**src/rtl/dmem_access_ctrl.sv**
```systemverilog
// Two-port arbiter/sequencer in front of a single-port data memory: round-robin grant,
// read-modify-write sub-word stores, extended sub-word loads. DMEM_ACCESS_FIXED_PRIO_EN = port 0 always wins.
module dmem_access_ctrl #(
  parameter int XLEN = 32,
  parameter int AW   = 10
) (
  input  logic              i_clk,
  input  logic              i_rst,
  input  logic [1:0]        i_req_valid,
  output logic [1:0]        o_req_ready,
  input  logic [1:0]        i_req_we,
  input  logic [1:0]        i_req_unsigned,
  input  logic [3:0]        i_req_size,
  input  logic [2*XLEN-1:0] i_req_addr,
  input  logic [2*XLEN-1:0] i_req_wdata,
  output logic [1:0]        o_rsp_valid,
  output logic              o_rsp_err,
  output logic [XLEN-1:0]   o_rsp_rdata,
  output logic              o_mem_r_en,
  output logic              o_mem_w_en,
  output logic [AW-1:0]     o_mem_addr,
  output logic [XLEN-1:0]   o_mem_wdata,
  input  logic [XLEN-1:0]   i_mem_rdata
);

  typedef enum logic [1:0] {IDLE, RD, RMW_RD, WR} state_e;

  state_e          state_q, state_d;
  logic            port_q, port_d;
  logic            we_q, we_d;
  logic            uns_q, uns_d;
  logic [1:0]      size_q, size_d;
  logic [AW+1:0]   addr_q, addr_d;
  logic [XLEN-1:0] wdata_q, wdata_d;
  logic [XLEN-1:0] word_q, word_d;
  logic [1:0]      rsp_valid_q, rsp_valid_d;
  logic            rsp_err_q, rsp_err_d;
  logic [XLEN-1:0] rsp_rdata_q, rsp_rdata_d;

  logic            grant, accept, sel_misaligned;
  logic [1:0]      sel_size;
  logic [AW+1:0]   sel_addr;
  logic [XLEN-1:0] sel_wdata;
  logic [4:0]      shamt;
  logic [15:0]     lane;
  logic [XLEN-1:0] load_val, lane_mask, store_word;
  logic            unused_addr_hi;

`ifdef DMEM_ACCESS_FIXED_PRIO_EN
  assign grant = ~i_req_valid[0];
`else
  logic last_q, last_d;
  assign grant = (&i_req_valid) ? ~last_q : i_req_valid[1];
`endif

  // Word index wraps modulo 2^AW, so byte-address bits above AW+1 carry no meaning.
  assign unused_addr_hi = ^{i_req_addr[2*XLEN-1:XLEN+AW+2], i_req_addr[XLEN-1:AW+2]};

  assign accept      = (state_q == IDLE) && (|i_req_valid) && !i_rst;
  assign o_req_ready = accept ? (grant ? 2'b10 : 2'b01) : 2'b00;

  assign sel_size  = grant ? i_req_size[3:2] : i_req_size[1:0];
  assign sel_addr  = grant ? i_req_addr[XLEN+AW+1:XLEN] : i_req_addr[AW+1:0];
  assign sel_wdata = grant ? i_req_wdata[2*XLEN-1:XLEN] : i_req_wdata[XLEN-1:0];
  assign sel_misaligned = (sel_size == 2'b11) ||
                          (sel_size == 2'b01 && sel_addr[0]) ||
                          (sel_size == 2'b10 && sel_addr[1:0] != 2'b00);

  // Little-endian lane select for loads and lane merge for sub-word stores.
  assign shamt = {addr_q[1:0], 3'b000};
  assign lane  = 16'(i_mem_rdata >> shamt);

  always_comb begin
    case (size_q)
      2'b00:   load_val = {{(XLEN-8){lane[7] & ~uns_q}}, lane[7:0]};
      2'b01:   load_val = {{(XLEN-16){lane[15] & ~uns_q}}, lane[15:0]};
      default: load_val = i_mem_rdata;
    endcase
  end

  assign lane_mask  = ((size_q == 2'b00) ? XLEN'(8'hFF) : XLEN'(16'hFFFF)) << shamt;
  assign store_word = (size_q == 2'b10) ? wdata_q
                    : (word_q & ~lane_mask) | ((wdata_q << shamt) & lane_mask);

  always_comb begin
    // NOTE: every comb output gets a default first, so no path can infer a latch.
    state_d     = state_q;
    port_d      = port_q;
    we_d        = we_q;
    uns_d       = uns_q;
    size_d      = size_q;
    addr_d      = addr_q;
    wdata_d     = wdata_q;
    word_d      = word_q;
    rsp_valid_d = 2'b00;
    rsp_err_d   = 1'b0;
    rsp_rdata_d = '0;
    o_mem_r_en  = 1'b0;
    o_mem_w_en  = 1'b0;
    o_mem_wdata = '0;
`ifndef DMEM_ACCESS_FIXED_PRIO_EN
    last_d      = last_q;
`endif
    case (state_q)
      IDLE: if (accept) begin
        port_d  = grant;
        we_d    = i_req_we[grant];
        uns_d   = i_req_unsigned[grant];
        size_d  = sel_size;
        addr_d  = sel_addr;
        wdata_d = sel_wdata;
`ifndef DMEM_ACCESS_FIXED_PRIO_EN
        last_d  = grant;
`endif
        if (sel_misaligned) begin
          rsp_valid_d[grant] = 1'b1;
          rsp_err_d          = 1'b1;
        end else if (!i_req_we[grant]) begin
          state_d = RD;
        end else begin
          state_d = (sel_size == 2'b10) ? WR : RMW_RD;
        end
      end
      RD: begin
        o_mem_r_en          = 1'b1;
        rsp_rdata_d         = load_val;
        rsp_valid_d[port_q] = 1'b1;
        state_d             = IDLE;
      end
      RMW_RD: begin
        o_mem_r_en = 1'b1;
        word_d     = i_mem_rdata;
        state_d    = WR;
      end
      WR: begin
        o_mem_w_en          = 1'b1;
        o_mem_wdata         = store_word;
        rsp_valid_d[port_q] = 1'b1;
        state_d             = IDLE;
      end
      default: state_d = IDLE;
    endcase
    // Outputs read 0 throughout a reset cycle, including an aborted in-flight write.
    if (i_rst) begin
      o_mem_r_en  = 1'b0;
      o_mem_w_en  = 1'b0;
      o_mem_wdata = '0;
    end
  end

  assign o_mem_addr  = i_rst ? '0 : addr_q[AW+1:2];
  assign o_rsp_valid = i_rst ? 2'b00 : rsp_valid_q;
  assign o_rsp_err   = !i_rst && rsp_err_q;
  assign o_rsp_rdata = i_rst ? '0 : rsp_rdata_q;

  // NOTE: sequential state uses non-blocking assignments only.
  always_ff @(posedge i_clk) begin
    if (i_rst) begin
      state_q     <= IDLE;
      port_q      <= 1'b0;
      we_q        <= 1'b0;
      uns_q       <= 1'b0;
      size_q      <= 2'b00;
      addr_q      <= '0;
      wdata_q     <= '0;
      word_q      <= '0;
      rsp_valid_q <= 2'b00;
      rsp_err_q   <= 1'b0;
      rsp_rdata_q <= '0;
`ifndef DMEM_ACCESS_FIXED_PRIO_EN
      last_q      <= 1'b1;
`endif
    end else begin
      state_q     <= state_d;
      port_q      <= port_d;
      we_q        <= we_d;
      uns_q       <= uns_d;
      size_q      <= size_d;
      addr_q      <= addr_d;
      wdata_q     <= wdata_d;
      word_q      <= word_d;
      rsp_valid_q <= rsp_valid_d;
      rsp_err_q   <= rsp_err_d;
      rsp_rdata_q <= rsp_rdata_d;
`ifndef DMEM_ACCESS_FIXED_PRIO_EN
      last_q      <= last_d;
`endif
    end
  end

endmodule

```
**config.mk**
```make
export PLATFORM = ihp-sg13g2
export DESIGN_NAME = dmem_access_ctrl
export DESIGN_NICKNAME = d
export VERILOG_FILES = /design/src/rtl/dmem_access_ctrl.sv
export SDC_FILE = /design/constraint.sdc
export NUM_CORES = 1
export LEC_CHECK = 0
export ABC_CLOCK_PERIOD_IN_PS = 1200
export BUFFER_PORTS_ARGS = -buffer_cell sg13g2_buf_4
export CAP_MARGIN = 10
export CORE_MARGIN = 25
export CORE_UTILIZATION = 48
export CTS_BUF_LIST = sg13g2_buf_4 sg13g2_buf_8 sg13g2_buf_16
export DETAILED_ROUTE_END_ITERATION = 10
export GPL_TIMING_DRIVEN = 1
export PLACE_DENSITY = 0.75
export SYNTH_ARGS = -nofsm -noshare
export SYNTH_HDL_FRONTEND = slang
export SYNTH_SLANG_ARGS = --single-unit
export TNS_END_PERCENT = 10
```
**constraint.sdc**
```tcl
create_clock -name i_clk -period 1.2 [get_ports i_clk]
set_input_delay 0.18 -clock i_clk [delete_from_list [all_inputs] [get_ports i_clk]]
set_output_delay 0.18 -clock i_clk [all_outputs]
set_load 0.02 [all_outputs]
```
**ihp-sg13g2_excerpts/config.mk**
```make
# Some lines of ihp-sg13g2/config.mk
# The design's config.mk overrides what is set with ?=.
export DONT_USE_CELLS += \
sg13g2_lgcp_1 \
sg13g2_sighold \
sg13g2_slgcp_1 \
sg13g2_dfrbp_2
export CORE_MARGIN ?= 17.5
export PLACE_DENSITY ?= 0.65
export MIN_ROUTING_LAYER    ?= Metal2
export MAX_ROUTING_LAYER    ?= Metal5
```
**ihp-sg13g2_excerpts/tech.lef**
```lef
# Some lines of ihp-sg13g2/lef/sg13g2_tech.lef
LAYER Metal1
  TYPE ROUTING ;
  DIRECTION HORIZONTAL ;
  PITCH 0.42 ;
  WIDTH 0.16 ;
END Metal1
LAYER Metal2
  TYPE ROUTING ;
  DIRECTION VERTICAL ;
  PITCH 0.48 ;
  WIDTH 0.20 ;
END Metal2
LAYER Metal3
  TYPE ROUTING ;
  DIRECTION HORIZONTAL ;
  PITCH 0.42 ;
  WIDTH 0.20 ;
END Metal3
LAYER Metal4
  TYPE ROUTING ;
  DIRECTION VERTICAL ;
  PITCH 0.48 ;
  WIDTH 0.20 ;
END Metal4
LAYER Metal5
  TYPE ROUTING ;
  DIRECTION HORIZONTAL ;
  PITCH 0.42 ;
  WIDTH 0.20 ;
END Metal5
# Some lines of ihp-sg13g2/lef/sg13g2_stdcell.lef
SITE CoreSite
  CLASS CORE ;
  SIZE 0.48 BY 3.78 ;
END CoreSite
```
**ihp-sg13g2_excerpts/setRC.tcl**
```tcl
# Some lines of ihp-sg13g2/setRC.tcl
# Resistance in kohm and capacitance in pF, per um of wire. Final timing uses extracted values instead.
set_layer_rc -layer Metal2 -resistance 2.53519E-03 -capacitance 1.69121E-04
set_layer_rc -layer Metal3 -resistance 1.54329E-03 -capacitance 1.82832E-04
set_layer_rc -layer Metal4 -resistance 6.31424E-04 -capacitance 1.66454E-04
set_layer_rc -layer Metal5 -resistance 6.84051E-04 -capacitance 8.57431E-05
set_wire_rc -signal -resistance 2.07259E-03 -capacitance 1.73072E-04
set_wire_rc -clock -resistance 2.48603E-03 -capacitance 1.44812E-04
```
**ihp-sg13g2_excerpts/cells.lib**
```liberty
/* An excerpt, not the whole library; the values are those that the flow read. It holds, for a
   selection of cell families, the type with the most total area after synthesis of run 1. Some
   cells of the worst setup path after layout of run 1 are included. Delay tables are given for some
   arcs of that path, cut to the rows and columns near its slews and loads. Everything else is left
   out. */
/* ihp-sg13g2/lib/sg13g2_stdcell_typ_1p20V_25C.lib */
library (sg13g2_stdcell_typ_1p20V_25C) {
  delay_model : table_lookup;
  capacitive_load_unit (1,pf);
  leakage_power_unit : "1pW";
  time_unit : "1ns";
  voltage_unit : "1V";
  nom_temperature : 25;
  nom_voltage : 1.2;
  operating_conditions (sg13g2_stdcell_typ_1p20V_25C) {
    process : 1;
    temperature : 25;
    voltage : 1.2;
  }
  lu_table_template (TIMING_DELAY_7x7ds1) {
    variable_1 : input_net_transition;
    variable_2 : total_output_net_capacitance;
  }
  cell (sg13g2_a21oi_1) {
    area : 9.072;
    cell_leakage_power : 114.477;
    pin (Y) {
      direction : "output";
      function : "!((A1*A2)+B1)";
      max_capacitance : 0.3;
    }
    pin (A1) {
      direction : "input";
      capacitance : 0.00301392;
      rise_capacitance : 0.00298592;
      fall_capacitance : 0.00304192;
    }
    pin (A2) {
      direction : "input";
      capacitance : 0.00304949;
      rise_capacitance : 0.00309582;
      fall_capacitance : 0.00300316;
    }
    pin (B1) {
      direction : "input";
      capacitance : 0.00287829;
      rise_capacitance : 0.0029488;
      fall_capacitance : 0.00280779;
    }
  }
  cell (sg13g2_and3_1) {
    area : 12.7008;
    cell_leakage_power : 146.662;
    pin (X) {
      direction : "output";
      function : "(A*B*C)";
      max_capacitance : 0.3;
    }
    pin (A) {
      direction : "input";
      capacitance : 0.00253572;
      rise_capacitance : 0.0025286;
      fall_capacitance : 0.00254283;
    }
    pin (B) {
      direction : "input";
      capacitance : 0.00251441;
      rise_capacitance : 0.00255653;
      fall_capacitance : 0.00247229;
    }
    pin (C) {
      direction : "input";
      capacitance : 0.00252248;
      rise_capacitance : 0.00257661;
      fall_capacitance : 0.00246835;
    }
  }
  cell (sg13g2_dfrbpq_1) {
    area : 48.9888;
    cell_leakage_power : 510.516;
    pin (Q) {
      direction : "output";
      function : "IQ";
      max_capacitance : 0.3;
    }
    pin (CLK) {
      direction : "input";
      capacitance : 0.00276968;
      rise_capacitance : 0.00296935;
      fall_capacitance : 0.00253673;
    }
    pin (D) {
      direction : "input";
      capacitance : 0.00141962;
      rise_capacitance : 0.00140953;
      fall_capacitance : 0.00142972;
    }
    pin (RESET_B) {
      direction : "input";
      capacitance : 0.00508666;
      rise_capacitance : 0.00509659;
      fall_capacitance : 0.00507838;
    }
    ff (IQ,IQN) {
      clear : "RESET_B'";
      clocked_on : "CLK";
      next_state : "D";
    }
  }
  cell (sg13g2_dfrbpq_2) {
    area : 50.8032;
    pin (Q) {
      direction : "output";
      function : "IQ";
      max_capacitance : 0.6;
      timing () {
        related_pin : "CLK";
        timing_sense : non_unate;
        timing_type : rising_edge;
        cell_fall (TIMING_DELAY_7x7ds1) {
          index_1 ("0.0186, 0.0966");
          index_2 ("0.001, 0.0468");
          values ( \
            "0.166796, 0.229169", \
            "0.204373, 0.266674" \
          );
        }
      }
    }
    pin (CLK) {
      direction : "input";
      capacitance : 0.00277906;
      rise_capacitance : 0.00297907;
      fall_capacitance : 0.00254571;
    }
    pin (D) {
      direction : "input";
      capacitance : 0.00142328;
      rise_capacitance : 0.00141333;
      fall_capacitance : 0.00143324;
    }
    pin (RESET_B) {
      direction : "input";
      capacitance : 0.00513072;
      rise_capacitance : 0.00514108;
      fall_capacitance : 0.00512209;
    }
    ff (IQ,IQN) {
      clear : "RESET_B'";
      clocked_on : "CLK";
      next_state : "D";
    }
  }
  cell (sg13g2_nand2b_2) {
    area : 14.5152;
    pin (Y) {
      direction : "output";
      function : "!(!A_N*B)";
      max_capacitance : 0.6;
      timing () {
        related_pin : "A_N";
        timing_sense : positive_unate;
        timing_type : combinational;
        cell_rise (TIMING_DELAY_7x7ds1) {
          index_1 ("0.0966, 0.174, 0.3294");
          index_2 ("0.001, 0.0468");
          values ( \
            "0.107314, 0.176272", \
            "0.133942, 0.204032", \
            "0.172589, 0.24539" \
          );
        }
      }
    }
    pin (A_N) {
      direction : "input";
      capacitance : 0.00219968;
      rise_capacitance : 0.00223209;
      fall_capacitance : 0.00216728;
    }
    pin (B) {
      direction : "input";
      capacitance : 0.00561566;
      rise_capacitance : 0.00570838;
      fall_capacitance : 0.00552294;
    }
  }
  cell (sg13g2_nor3_1) {
    area : 9.072;
    cell_leakage_power : 95.0841;
    pin (Y) {
      direction : "output";
      function : "!(A+B+C)";
      max_capacitance : 0.3;
    }
    pin (A) {
      direction : "input";
      capacitance : 0.00301098;
      rise_capacitance : 0.00297013;
      fall_capacitance : 0.00305182;
    }
    pin (B) {
      direction : "input";
      capacitance : 0.00302226;
      rise_capacitance : 0.00301265;
      fall_capacitance : 0.00303188;
    }
    pin (C) {
      direction : "input";
      capacitance : 0.00289876;
      rise_capacitance : 0.00297618;
      fall_capacitance : 0.00282134;
    }
  }
  cell (sg13g2_nor3_2) {
    area : 16.3296;
    pin (Y) {
      direction : "output";
      function : "!(A+B+C)";
      max_capacitance : 0.6;
      timing () {
        related_pin : "B";
        timing_sense : negative_unate;
        timing_type : combinational;
        cell_rise (TIMING_DELAY_7x7ds1) {
          index_1 ("0.0186, 0.0966, 0.174");
          index_2 ("0.001, 0.0468, 0.078");
          values ( \
            "0.0646975, 0.269395, 0.406645", \
            "0.0892436, 0.298488, 0.43628", \
            "0.103805, 0.324675, 0.46273" \
          );
        }
      }
    }
    pin (A) {
      direction : "input";
      capacitance : 0.00575969;
      rise_capacitance : 0.00569391;
      fall_capacitance : 0.00582547;
    }
    pin (B) {
      direction : "input";
      capacitance : 0.0057518;
      rise_capacitance : 0.00575015;
      fall_capacitance : 0.00575344;
    }
    pin (C) {
      direction : "input";
      capacitance : 0.00557185;
      rise_capacitance : 0.00574315;
      fall_capacitance : 0.00540054;
    }
  }
  cell (sg13g2_o21ai_1) {
    area : 9.072;
    pin (Y) {
      direction : "output";
      function : "!((A1+A2)*B1)";
      max_capacitance : 0.3;
      timing () {
        related_pin : "A2";
        timing_sense : negative_unate;
        timing_type : combinational;
        cell_rise (TIMING_DELAY_7x7ds1) {
          index_1 ("0.0186, 0.0966");
          index_2 ("0.001, 0.0234");
          values ( \
            "0.0584838, 0.216364", \
            "0.0878974, 0.251992" \
          );
        }
      }
    }
    pin (A1) {
      direction : "input";
      capacitance : 0.00337155;
      rise_capacitance : 0.00346418;
      fall_capacitance : 0.00327892;
    }
    pin (A2) {
      direction : "input";
      capacitance : 0.0033406;
      rise_capacitance : 0.00352754;
      fall_capacitance : 0.00315366;
    }
    pin (B1) {
      direction : "input";
      capacitance : 0.00320963;
      rise_capacitance : 0.00329962;
      fall_capacitance : 0.00311964;
    }
  }
}
```
Word-level counts from Yosys, hierarchy flattened:

Index checks and enable logic that the tools add are counted.

* reduce and logical (&&, ||, !) cells: 21
* $lt $le $gt $ge: 4
* equality and inequality tests: 10
* shift-type cells: 3
* muxes and demuxes: 35
* bitwise gates (word level): 11

Operators with widths (count)
* $mux W32: 5
* $and A32 B32 Y32: 2
* $pmux W32 S2: 1
* $not A32 Y32: 1
* $or A32 B32 Y32: 1
* $shl A16 B5 Y32: 1
* $shl A32 B5 Y32: 1
* $shr A32 B5 Y16: 1
* $mux W2: 9
* $mux W16: 1
* $mux W1: 13
* $mux W12: 1
* $eq A2 B2 Y1 const B: 5
* $mux W10: 1
* $reduce_or A2 Y1: 4
* $logic_and A1 B1 Y1: 7
* $eq A2 B1 Y1 const B: 3
* $pmux W2 S3: 1
* $reduce_and A2 Y1: 3
* $not A1 Y1: 5
* $logic_not A2 Y1: 2
* $lt A1 B2 Y1 const B: 2
* $ne A2 B2 Y1 const B: 2
* $pmux W2 S2: 1
* 7 further kinds: 11

* bits of input ports: 172
* register bits after elaboration: 118
* output and inout bits: 81
* word-level logic and storage cells: 95

Depth between registers and ports, before layout:

Gate-level depths: netlist of run 1.

* word-level depth: 10
* gate-level depth with buffers: 8
* gate-level depth less buffers: 5

Least setup slack after synthesis of run 1:

OpenSTA, ideal clock, no wires.

* path kind: reg-to-output
* from: register addr_q[1]
* to: output o_mem_wdata[18]
* slack: 0.021 ns
* data required time: 1.020 ns
* stages on the path, launching flop included: 7
* buffers on the path: 2
* data arrival time: 0.999 ns
* cell sequence: dfrbpq_1 > buf_8 > nand2b_1 > nand3_1 > buf_4 > nor2_1 > nor4_1

* longest elaborated chain between the ends: 7

Ends and longest elaborated chain
* start, declared: line 33 `logic [AW+1:0] addr_q, addr_d;`
* start signal, assigned: line 179 `addr_q <= addr_d;`
* $shl A16 B5 Y32: line 81 `assign lane_mask = ((size_q == 2'b00) ? XLEN'(8'hFF) : XLEN'(16'hFFFF)) << shamt;`
* $not A32 Y32: line 83 `: (word_q & ~lane_mask) | ((wdata_q << shamt) & lane_mask);`
* $and A32 B32 Y32: line 83
* $or A32 B32 Y32 (*): line 83
* $mux W32 (*): line 82 `assign store_word = (size_q == 2'b10) ? wdata_q`
* $mux W32 (*): line 104 `case (state_q)`
* $mux W32 (*): line 144 `if (i_rst) begin`
* end, declared: line 22 `output logic [XLEN-1:0] o_mem_wdata,`

Mark *: on every way between the ends. The rest lies on a longest branch, timed or not.

Worst setup path after layout of run 1:

* from: register size_q[0]
* to: output o_mem_wdata[31]

* longest elaborated chain between the ends: 9

Ends and longest elaborated chain
* start, declared: line 32 `logic [1:0] size_q, size_d;`
* start signal, assigned: line 178 `size_q <= size_d;`
* $logic_not A2 Y1: line 81
* $mux W16: line 81
* $shl A16 B5 Y32: line 81
* $not A32 Y32: line 83
* $and A32 B32 Y32: line 83
* $or A32 B32 Y32: line 83
* $mux W32 (*): line 82
* $mux W32 (*): line 104
* $mux W32 (*): line 144

Marks and branches as above.

Use of the excerpt's cells after synthesis of run 1:

Instances and area
* dfrbpq_1: count 118, area 5780.7 um^2
* a21oi_1: count 107, area 970.7 um^2
* nor3_1: count 106, area 961.6 um^2
* and3_1: count 48, area 609.6 um^2
* o21ai_1: count 49, area 444.5 um^2
* nand2b_2: count 1, area 14.5 um^2
* types not in the excerpt (25): count 518, area 4590.5 um^2
* total: count 947, area 13372.2 um^2

Slew, load and delay along the final worst setup path of run 1:

With extracted wires. A load is pins plus wire; the timer also models wire resistance, so a delay can differ from the table's value at that load.

* path kind: reg-to-output
* clock arrival at the launching flip-flop: 0.3619 ns

Arcs
* dfrbpq_2: pins CLK -> Q, edges rise -> fall, input wire delay 0.0000 ns, input slew 0.0245 ns, load 0.0283 pF, cell delay 0.2066 ns
* nor3_2: pins B -> Y, edges fall -> rise, input wire delay 0.0003 ns, input slew 0.0559 ns, load 0.0233 pF, cell delay 0.1768 ns
* nand2b_2: pins A_N -> Y, edges rise -> rise, input wire delay 0.0006 ns, input slew 0.1764 ns, load 0.0317 pF, cell delay 0.1811 ns
* buf_1: pins A -> X, edges rise -> rise, input wire delay 0.0011 ns, input slew 0.0851 ns, load 0.0188 pF, cell delay 0.1305 ns
* mux2_1: pins S -> X, edges rise -> fall, input wire delay 0.0002 ns, input slew 0.0847 ns, load 0.0065 pF, cell delay 0.1831 ns
* o21ai_1: pins A2 -> Y, edges fall -> rise, input wire delay 0.0001 ns, input slew 0.0448 ns, load 0.0093 pF, cell delay 0.1276 ns
* buf_4: pins A -> X, edges rise -> rise, input wire delay 0.0001 ns, input slew 0.1248 ns, load 0.0410 pF, cell delay 0.1560 ns

* data arrival time: 1.5279 ns
* data required time: 1.0200 ns
* slack: -0.5079 ns

==> results of run 1 <==
## what timing repair did
| item | in CTS | in global routing |
|---|---|---|
| setup buffers | 12 | 9 |
| gates cloned | 0 | 0 |
| hold endpoints to repair | 10 | 2 |
| pin swaps | 11 | 12 |
| endpoints found under the setup margin | 61 | 68 |
| hold buffers | 10 | 2 |
| resized for setup | 40 | 26 |
## worst max-delay path: cells and delay by family (launching register included)
| kind | cells | cell delay (ps) |
|---|---|---|
| flip-flops | 1 | 210 |
| AND/OR/NAND/NOR | 2 | 360 |
| multiplexers | 1 | 180 |
| AO/OA/AOI/OAI | 1 | 130 |
| buffers and inverters | 2 | 290 |
## registers in the layout (all words and copies together) (netlist names), 2 cells and up
signal	cells
word_q	32
wdata_q	32
rsp_valid_q	2
state_q	2
size_q	2
addr_q	12
rsp_rdata_q	32
## layout by cell type, fill, tap and decap left out, types with 6 or more instances in the layout
| cell type | synthesis | final |
|---|---|---|
| dfrbpq_2 | 0 | 6 |
| buf_16 | 0 | 18 |
| a22oi_1 | 45 | 45 |
| buf_8 | 4 | 48 |
| buf_4 | 9 | 226 |
| o21ai_1 | 49 | 49 |
| a21oi_1 | 107 | 101 |
| nor2b_1 | 55 | 53 |
| dlygate4sd3_1 | 0 | 12 |
| buf_1 | 39 | 126 |
| dfrbpq_1 | 118 | 112 |
| buf_2 | 39 | 35 |
| and3_1 | 48 | 48 |
| nor2_1 | 65 | 61 |
| nand2_1 | 46 | 44 |
| inv_1 | 100 | 108 |
| nand2b_1 | 17 | 13 |
| tiehi | 1 | 118 |
| nor3_1 | 106 | 104 |
| mux2_1 | 23 | 23 |
| a21o_1 | 14 | 14 |
| nand3_1 | 28 | 28 |
| a21oi_2 | 0 | 6 |
| and2_1 | 9 | 9 |
## layout make-up
type / instances / area, µm²
clock inverter: 10 / 54.43
tie: 118 / 856.4
sequential: 118 / 5792
clock buffer: 49 / 1504
timing repair buffer: 416 / 5153
inverter: 101 / 562.5
multi-input combinational: 636 / 6327
fill: 1187 / 6746
## final timing paths
path | depth (start not counted) | slack, ps | endpoint | from
max | 6 | -510 | o_mem_wdata[31] | size_q[0]$_SDFFE_PP0P_
min | 3 | 20 | word_q[0]$_SDFFE_PP0P_ | i_mem_rdata[0]
max reg2reg | 13 | -340 | rsp_rdata_q[6]$_SDFF_PP0_ | addr_q[0]$_SDFFE_PP0P_
min reg2reg | 2 | 300 | word_q[12]$_SDFFE_PP0P_ | word_q[12]$_SDFFE_PP0P_
## power breakdown
group          total (W)  internal (W)  switching, W
logic            0.00259       0.00124       0.00134
clock network    0.00555       0.00397       0.00159
registers        0.00598       0.00581      0.000172
## kinds of logic (layout without fill, tap and decap cells)
group | count (synthesis) | after routing | synth area share, %
AOI/OAI and AO/OA | 217 | 217 | 15.78
muxes | 24 | 24 | 3.406
other | 1 | 118 | 0.05427
buffers and inverters | 192 | 576 | 10.57
and+or+nand+nor | 395 | 395 | 26.96
DFF | 118 | 118 | 43.23
## cells in the mapped netlist (3+ instances only)
cell      count
buf_8         4
nor4_1        6
or2_1         3
a21oi_1     107
and3_1       48
and2_1        9
a21o_1       14
nand3_1      28
buf_4         9
buf_2        39
mux2_1       23
nor2b_1      55
nand2b_1     17
dfrbpq_1    118
nand3b_1      5
a22oi_1      45
o21ai_1      49
inv_1       100
buf_1        39
nand2_1      46
nor3_1      106
nor2_1       65
## routing by layer
metal / vias up / part of all wire [%]
Metal5: - / 0.082
Metal4: 2 / 6.2
Metal1: 4172 / -
Metal3: 316 / 43
Metal2: 3733 / 50
## through the flow
step	hold slack, ps	setup WS (ps)
floorplan	277.6	20.82
global placement	288.8	-22.15
detailed placement	295.5	-161.6
CTS	0.7046	-375.5
global route	2.548	-590.1
finish	21.41	-507.9
==> impl_metrics.env, run 1 <==
export IMPL_avgSynthCellArea_um2=14.12
export IMPL_violations="fanout limit, setup timing"
export IMPL_syn_area_um2=13370
export IMPL_grt_max_degree=17
export IMPL_vdd_drop_max_mv=19.07
export IMPL_min_period_ps=1708
export IMPL_drive_above_1_share_pct=25.41
export IMPL_grtUsageTotal_pct=10.54
export IMPL_start_util_pct=49.54
export IMPL_htree_levels=5
export IMPL_p_per_area_nw_per_um2=697.4
export IMPL_core_um2=26990
export IMPL_slew_violations=0
export IMPL_yosysTopAreaCellShare_pct=43.23
export IMPL_worstPathRequired_ps=1020
export IMPL_first_pass_iters=5
export IMPL_rsz0062_at_grt="yes"
export IMPL_grt_pass1_vias=8251
export IMPL_cp_slowest_cell="dfrbpq_2"
export IMPL_grt_pass1_wl_um=57070
export IMPL_drtIter0Drc=585
export IMPL_synth_distinct_cells=31
export IMPL_die_w_um=216.9
export IMPL_hp_class="input pin to flop"
export IMPL_skew_ps=7.616
export IMPL_clock_sinks=118
export IMPL_hold_violations=0
export IMPL_design_area_um2=20250
export IMPL_wl_um=38860
export IMPL_grt_antenna_before_repair=0
export IMPL_ios=253
export IMPL_gp_congestion=0.5376
export IMPL_portBuffers=212
export IMPL_num_vias=8223
export IMPL_dr_wl_metal4_um=2395
export IMPL_metal2_usage_pct=25.95
export IMPL_synth_warnings=1
export IMPL_place_hpwl_um=30110
export IMPL_cts_tree="done"
export IMPL_wl_per_cell_um=26.84
export IMPL_synth_flop_cell="dfrbpq_1"
export IMPL_use_metal3_pct=16.56
export IMPL_setup_ws_ps=-507.9
export IMPL_run_status="finished with violations"
export IMPL_yosysTopAreaCell="dfrbpq_1"
export IMPL_grt_busiest_layer="Metal2"
export IMPL_fin_cells=1448
export IMPL_nNetsFinal=1612
export IMPL_dpl_instance_area_um2=18000
export IMPL_synth_area_top_cells="dfrbpq_1 43%, a21oi_1 7.3%, nor3_1 7.2%"
export IMPL_cp_max_fo=5
export IMPL_drv_fanout=1
export IMPL_syn_inst=947
export IMPL_clockRootBuffer="buf_8"
export IMPL_seq_area_frac_synth_pct=43.23
export IMPL_wl_metal2_um=19590
export IMPL_use_metal4_pct=0.6994
export IMPL_synth_seq_cells=118
export IMPL_synthToLayoutAreaGrowth_pct=51.40
export IMPL_leakage_nw=603.8
export IMPL_antennaDiodeCount=0
export IMPL_dr_wl_metal3_um=16850
export IMPL_max_cap_violations=0
export IMPL_max_slew_margin_rel_pct=86.47
export IMPL_viasPerCell=5.679
export IMPL_drcViolationCount=0
export IMPL_place_inst=1357
export IMPL_start_kind="flop"
export IMPL_drtAntennaViolNets=0
export IMPL_taps=0
export IMPL_period_share_pct=142.3
export IMPL_cts_buffer_depth=3
export IMPL_finalSetupViolCount=52
export IMPL_clkSlewWorstSetupHoldPaths_ps=20
export IMPL_dieHeight_um=216.9
export IMPL_final_util_pct=75.01
export IMPL_max_stage_delay_ps=210
export IMPL_dieArea_um2=47050
export IMPL_rows=43
export IMPL_cp_data_arrival_time_ps=1530
export IMPL_crit_type="flop to output pin"
export IMPL_grt_ovfl_total=0
export IMPL_clock_fmax_mhz=585.5
export IMPL_critPathCaptureType="output pin"
export IMPL_clk_latency_ps=370
export IMPL_crit_chain="nor3_2 -> nand2b_2 -> buf_1 -> mux2_1 -> o21ai_1 -> buf_4"
export IMPL_numCtsBuffers=49
export IMPL_p_total_w=0.01412
export IMPL_worstMarginPinSlew_ps=339.2
export IMPL_finalSetupTns_ps=-15760
No activity file was read; power rests on OpenSTA's default activity.
==> run 2: changes to the inputs <==
ABC_CLOCK_PERIOD_IN_PS = 2100   (was 1200)
clock period = 2.1 ns   (was 1.2 ns; I/O delays follow)
==> run 2 against run 1 <==
  * Utilization is 5.3 points lower
  * Critical path depth increased by 1
  * Combinational power is 54% lower
  * First-iteration DRC count decreased by 3.6%
  * Via count decreased by 8.3%
  * Non-clock buffer count down 94
  * Critical endpoint is now o_mem_wdata[14]
  * The flow finishes with violations (fanout limit)
  * Clock power fell by 43%
  * Sequential power down 43%
  * Hold slack improved by 120 ps
  * Global-route usage decreased by 0.74 points
==> impl_metrics.env, run 2 (synthesized netlist as in run 1, its figures left out) <==
export IMPL_run_status="finished with violations"
export IMPL_violations="fanout limit"
export IMPL_vdd_drop_max_mv=16.45
export IMPL_cts_buffer_depth=3
export IMPL_crit_type="flop to output pin"
export IMPL_clkSlewWorstSetupHoldPaths_ps=20
export IMPL_cp_data_arrival_time_ps=1650
export IMPL_clock_sinks=118
export IMPL_grt_pass1_vias=7740
export IMPL_swShare_pct=21.39
export IMPL_finalSetupViolCount=0
export IMPL_clockRootBuffer="buf_8"
export IMPL_wl_um=34970
export IMPL_grtUsageTotal_pct=9.793
export IMPL_mostFrequentLayoutCells="212 x buf_4, 118 x tiehi, 117 x dfrbpq_1"
export IMPL_period_share_pct=93.57
export IMPL_hold_violations=0
export IMPL_slew_violations=0
export IMPL_grt_ovfl_total=0
export IMPL_clk_latency_ps=370
export IMPL_drtIter0Drc=564
export IMPL_worstMarginPinSlew_ps=336.3
export IMPL_antennaDiodeCount=0
export IMPL_p_per_area_nw_per_um2=413.0
export IMPL_rows=43
export IMPL_drv_fanout=1
export IMPL_synthToLayoutAreaGrowth_pct=40.79
export IMPL_gp_congestion=0.5396
export IMPL_r2r_cells=6
export IMPL_drcViolationCount=0
export IMPL_final_common_cell="buf_4"
export IMPL_reg_top3="rsp_rdata_q (32), wdata_q (32), word_q (32)"
export IMPL_clock_fmax_mhz=508.9
export IMPL_portBuffers=212
export IMPL_wl_per_cell_um=25.83
export IMPL_critPathCaptureType="output pin"
export IMPL_htree_levels=5
export IMPL_first_pass_iters=5
export IMPL_drtAntennaViolNets=0
export IMPL_grt_antenna_before_repair=0
export IMPL_taps=0
export IMPL_drive_above_1_share_pct=20.61
export IMPL_dieArea_um2=47050
export IMPL_worstPathRequired_ps=1780
export IMPL_numCtsBuffers=49
export IMPL_num_vias=7537
export IMPL_seqPwrFrac_pct=43.9
export IMPL_min_period_ps=1965
export IMPL_max_cap_violations=0
export IMPL_p_comb_share_pct=15.4
export IMPL_cts_tree="done"
export IMPL_ios=253
export IMPL_skew_ps=8.366
export IMPL_max_slew_margin_rel_pct=86.59
export IMPL_post_cts_setup_buffer_count=0
export IMPL_start_kind="flop"
export IMPL_p_switching_w=0.001663
export IMPL_hp_class="input pin to flop"
export IMPL_p_clk_share_pct=40.7
export IMPL_nNetsFinal=1518
export IMPL_place_hpwl_um=28510
export IMPL_design_area_um2=18830
export IMPL_fillers=1317
export IMPL_viasPerCell=5.566
export IMPL_leakage_nw=653.1
export IMPL_hold_path_depth=3
export IMPL_grt_pass1_wl_um=53080
export IMPL_rsz0062_at_grt="no"
export IMPL_core_um2=26990
export IMPL_cp_max_fo=8
export IMPL_p_int_w=0.006113
export IMPL_dpl_instance_area_um2=17250
export IMPL_finalSetupTns_ps=0
export IMPL_die_w_um=216.9
export IMPL_grt_max_degree=17
export IMPL_dieHeight_um=216.9
export IMPL_start_util_pct=49.54
## run 2: critical path, stage by stage (launching register included)
cell      delay (ps)
dfrbpq_1         240
buf_1            200
nor3_1            80
nor2_1            70
buf_2            170
mux2_1           190
o21ai_1          170
buf_4            160
## run 2: worst paths after layout
| kind | startpoint | endpoint | slack (ps) |
|---|---|---|---|
| min | i_mem_rdata[21] | rsp_rdata_q[21]$_SDFF_PP0_ | 150 |
| max | size_q[0]$_SDFFE_PP0P_ | o_mem_wdata[14] | 140 |
| max reg2reg | addr_q[1]$_SDFFE_PP0P_ | rsp_rdata_q[13]$_SDFF_PP0_ | 660 |
| min reg2reg | word_q[30]$_SDFFE_PP0P_ | word_q[30]$_SDFFE_PP0P_ | 310 |
## run 2: through the flow
step | setup WS [ps] | total power (W) | std cells | hold WS (ps) | utilization (%)
4_1_cts | 66.06 | 0.007776 | 1354 | 118.2 | 69.66
2_1_floorplan | 724.5 | 0.004219 | 1064 | 277.6 | -
3_5_place_dp | 400.6 | 0.004601 | 1295 | 295.6 | 63.89
5_1_grt | 17.57 | 0.008062 | 1354 | 111.5 | 69.75
3_3_place_gp | 414.8 | 0.004574 | 1295 | 289.4 | 63.89
6_report | 135.1 | 0.007776 | 1354 | 145.6 | 69.75
## run 2: timing repair
action | CTS | global route
hold buffers | 0 | 0
setup endpoints to repair | 0 | 13
gates resized for setup | 0 | 6
## run 2: layer usage
metal | routed length (µm) | track usage [%] | share of wire (%) | vias to the layer above
Metal5 | 46 | 0 | 0.13 | -
Metal4 | 1401 | 0.1012 | 4.0 | 8
Metal3 | 15760 | 15.88 | 45 | 227
Metal2 | 17760 | 24.05 | 51 | 3324
Metal1 | - | - | - | 3978
## run 2: area by class of cell
cell class	count	area, µm²	share of cell area [%]
multi-input combinational	636	6193	32.89
sequential	118	5782	30.71
timing repair buffer	322	3888	20.65
clock buffer	49	1504	7.988
tie	118	856.4	4.548
inverter	101	551.6	2.929
clock inverter	10	54.43	0.2891
## run 2: power by group through the flow
| stage | Combinational, W | Sequential [W] | Clock, W |
|---|---|---|---|
| floorplan | 0.000831 | 0.00339 | 0 |
| global placement | 0.00115 | 0.00343 | 0 |
| detailed placement | 0.00117 | 0.00343 | 0 |
| CTS | 0.00118 | 0.00341 | 0.00318 |
| global route | 0.00132 | 0.00343 | 0.00331 |
| finish | 0.00120 | 0.00341 | 0.00317 |
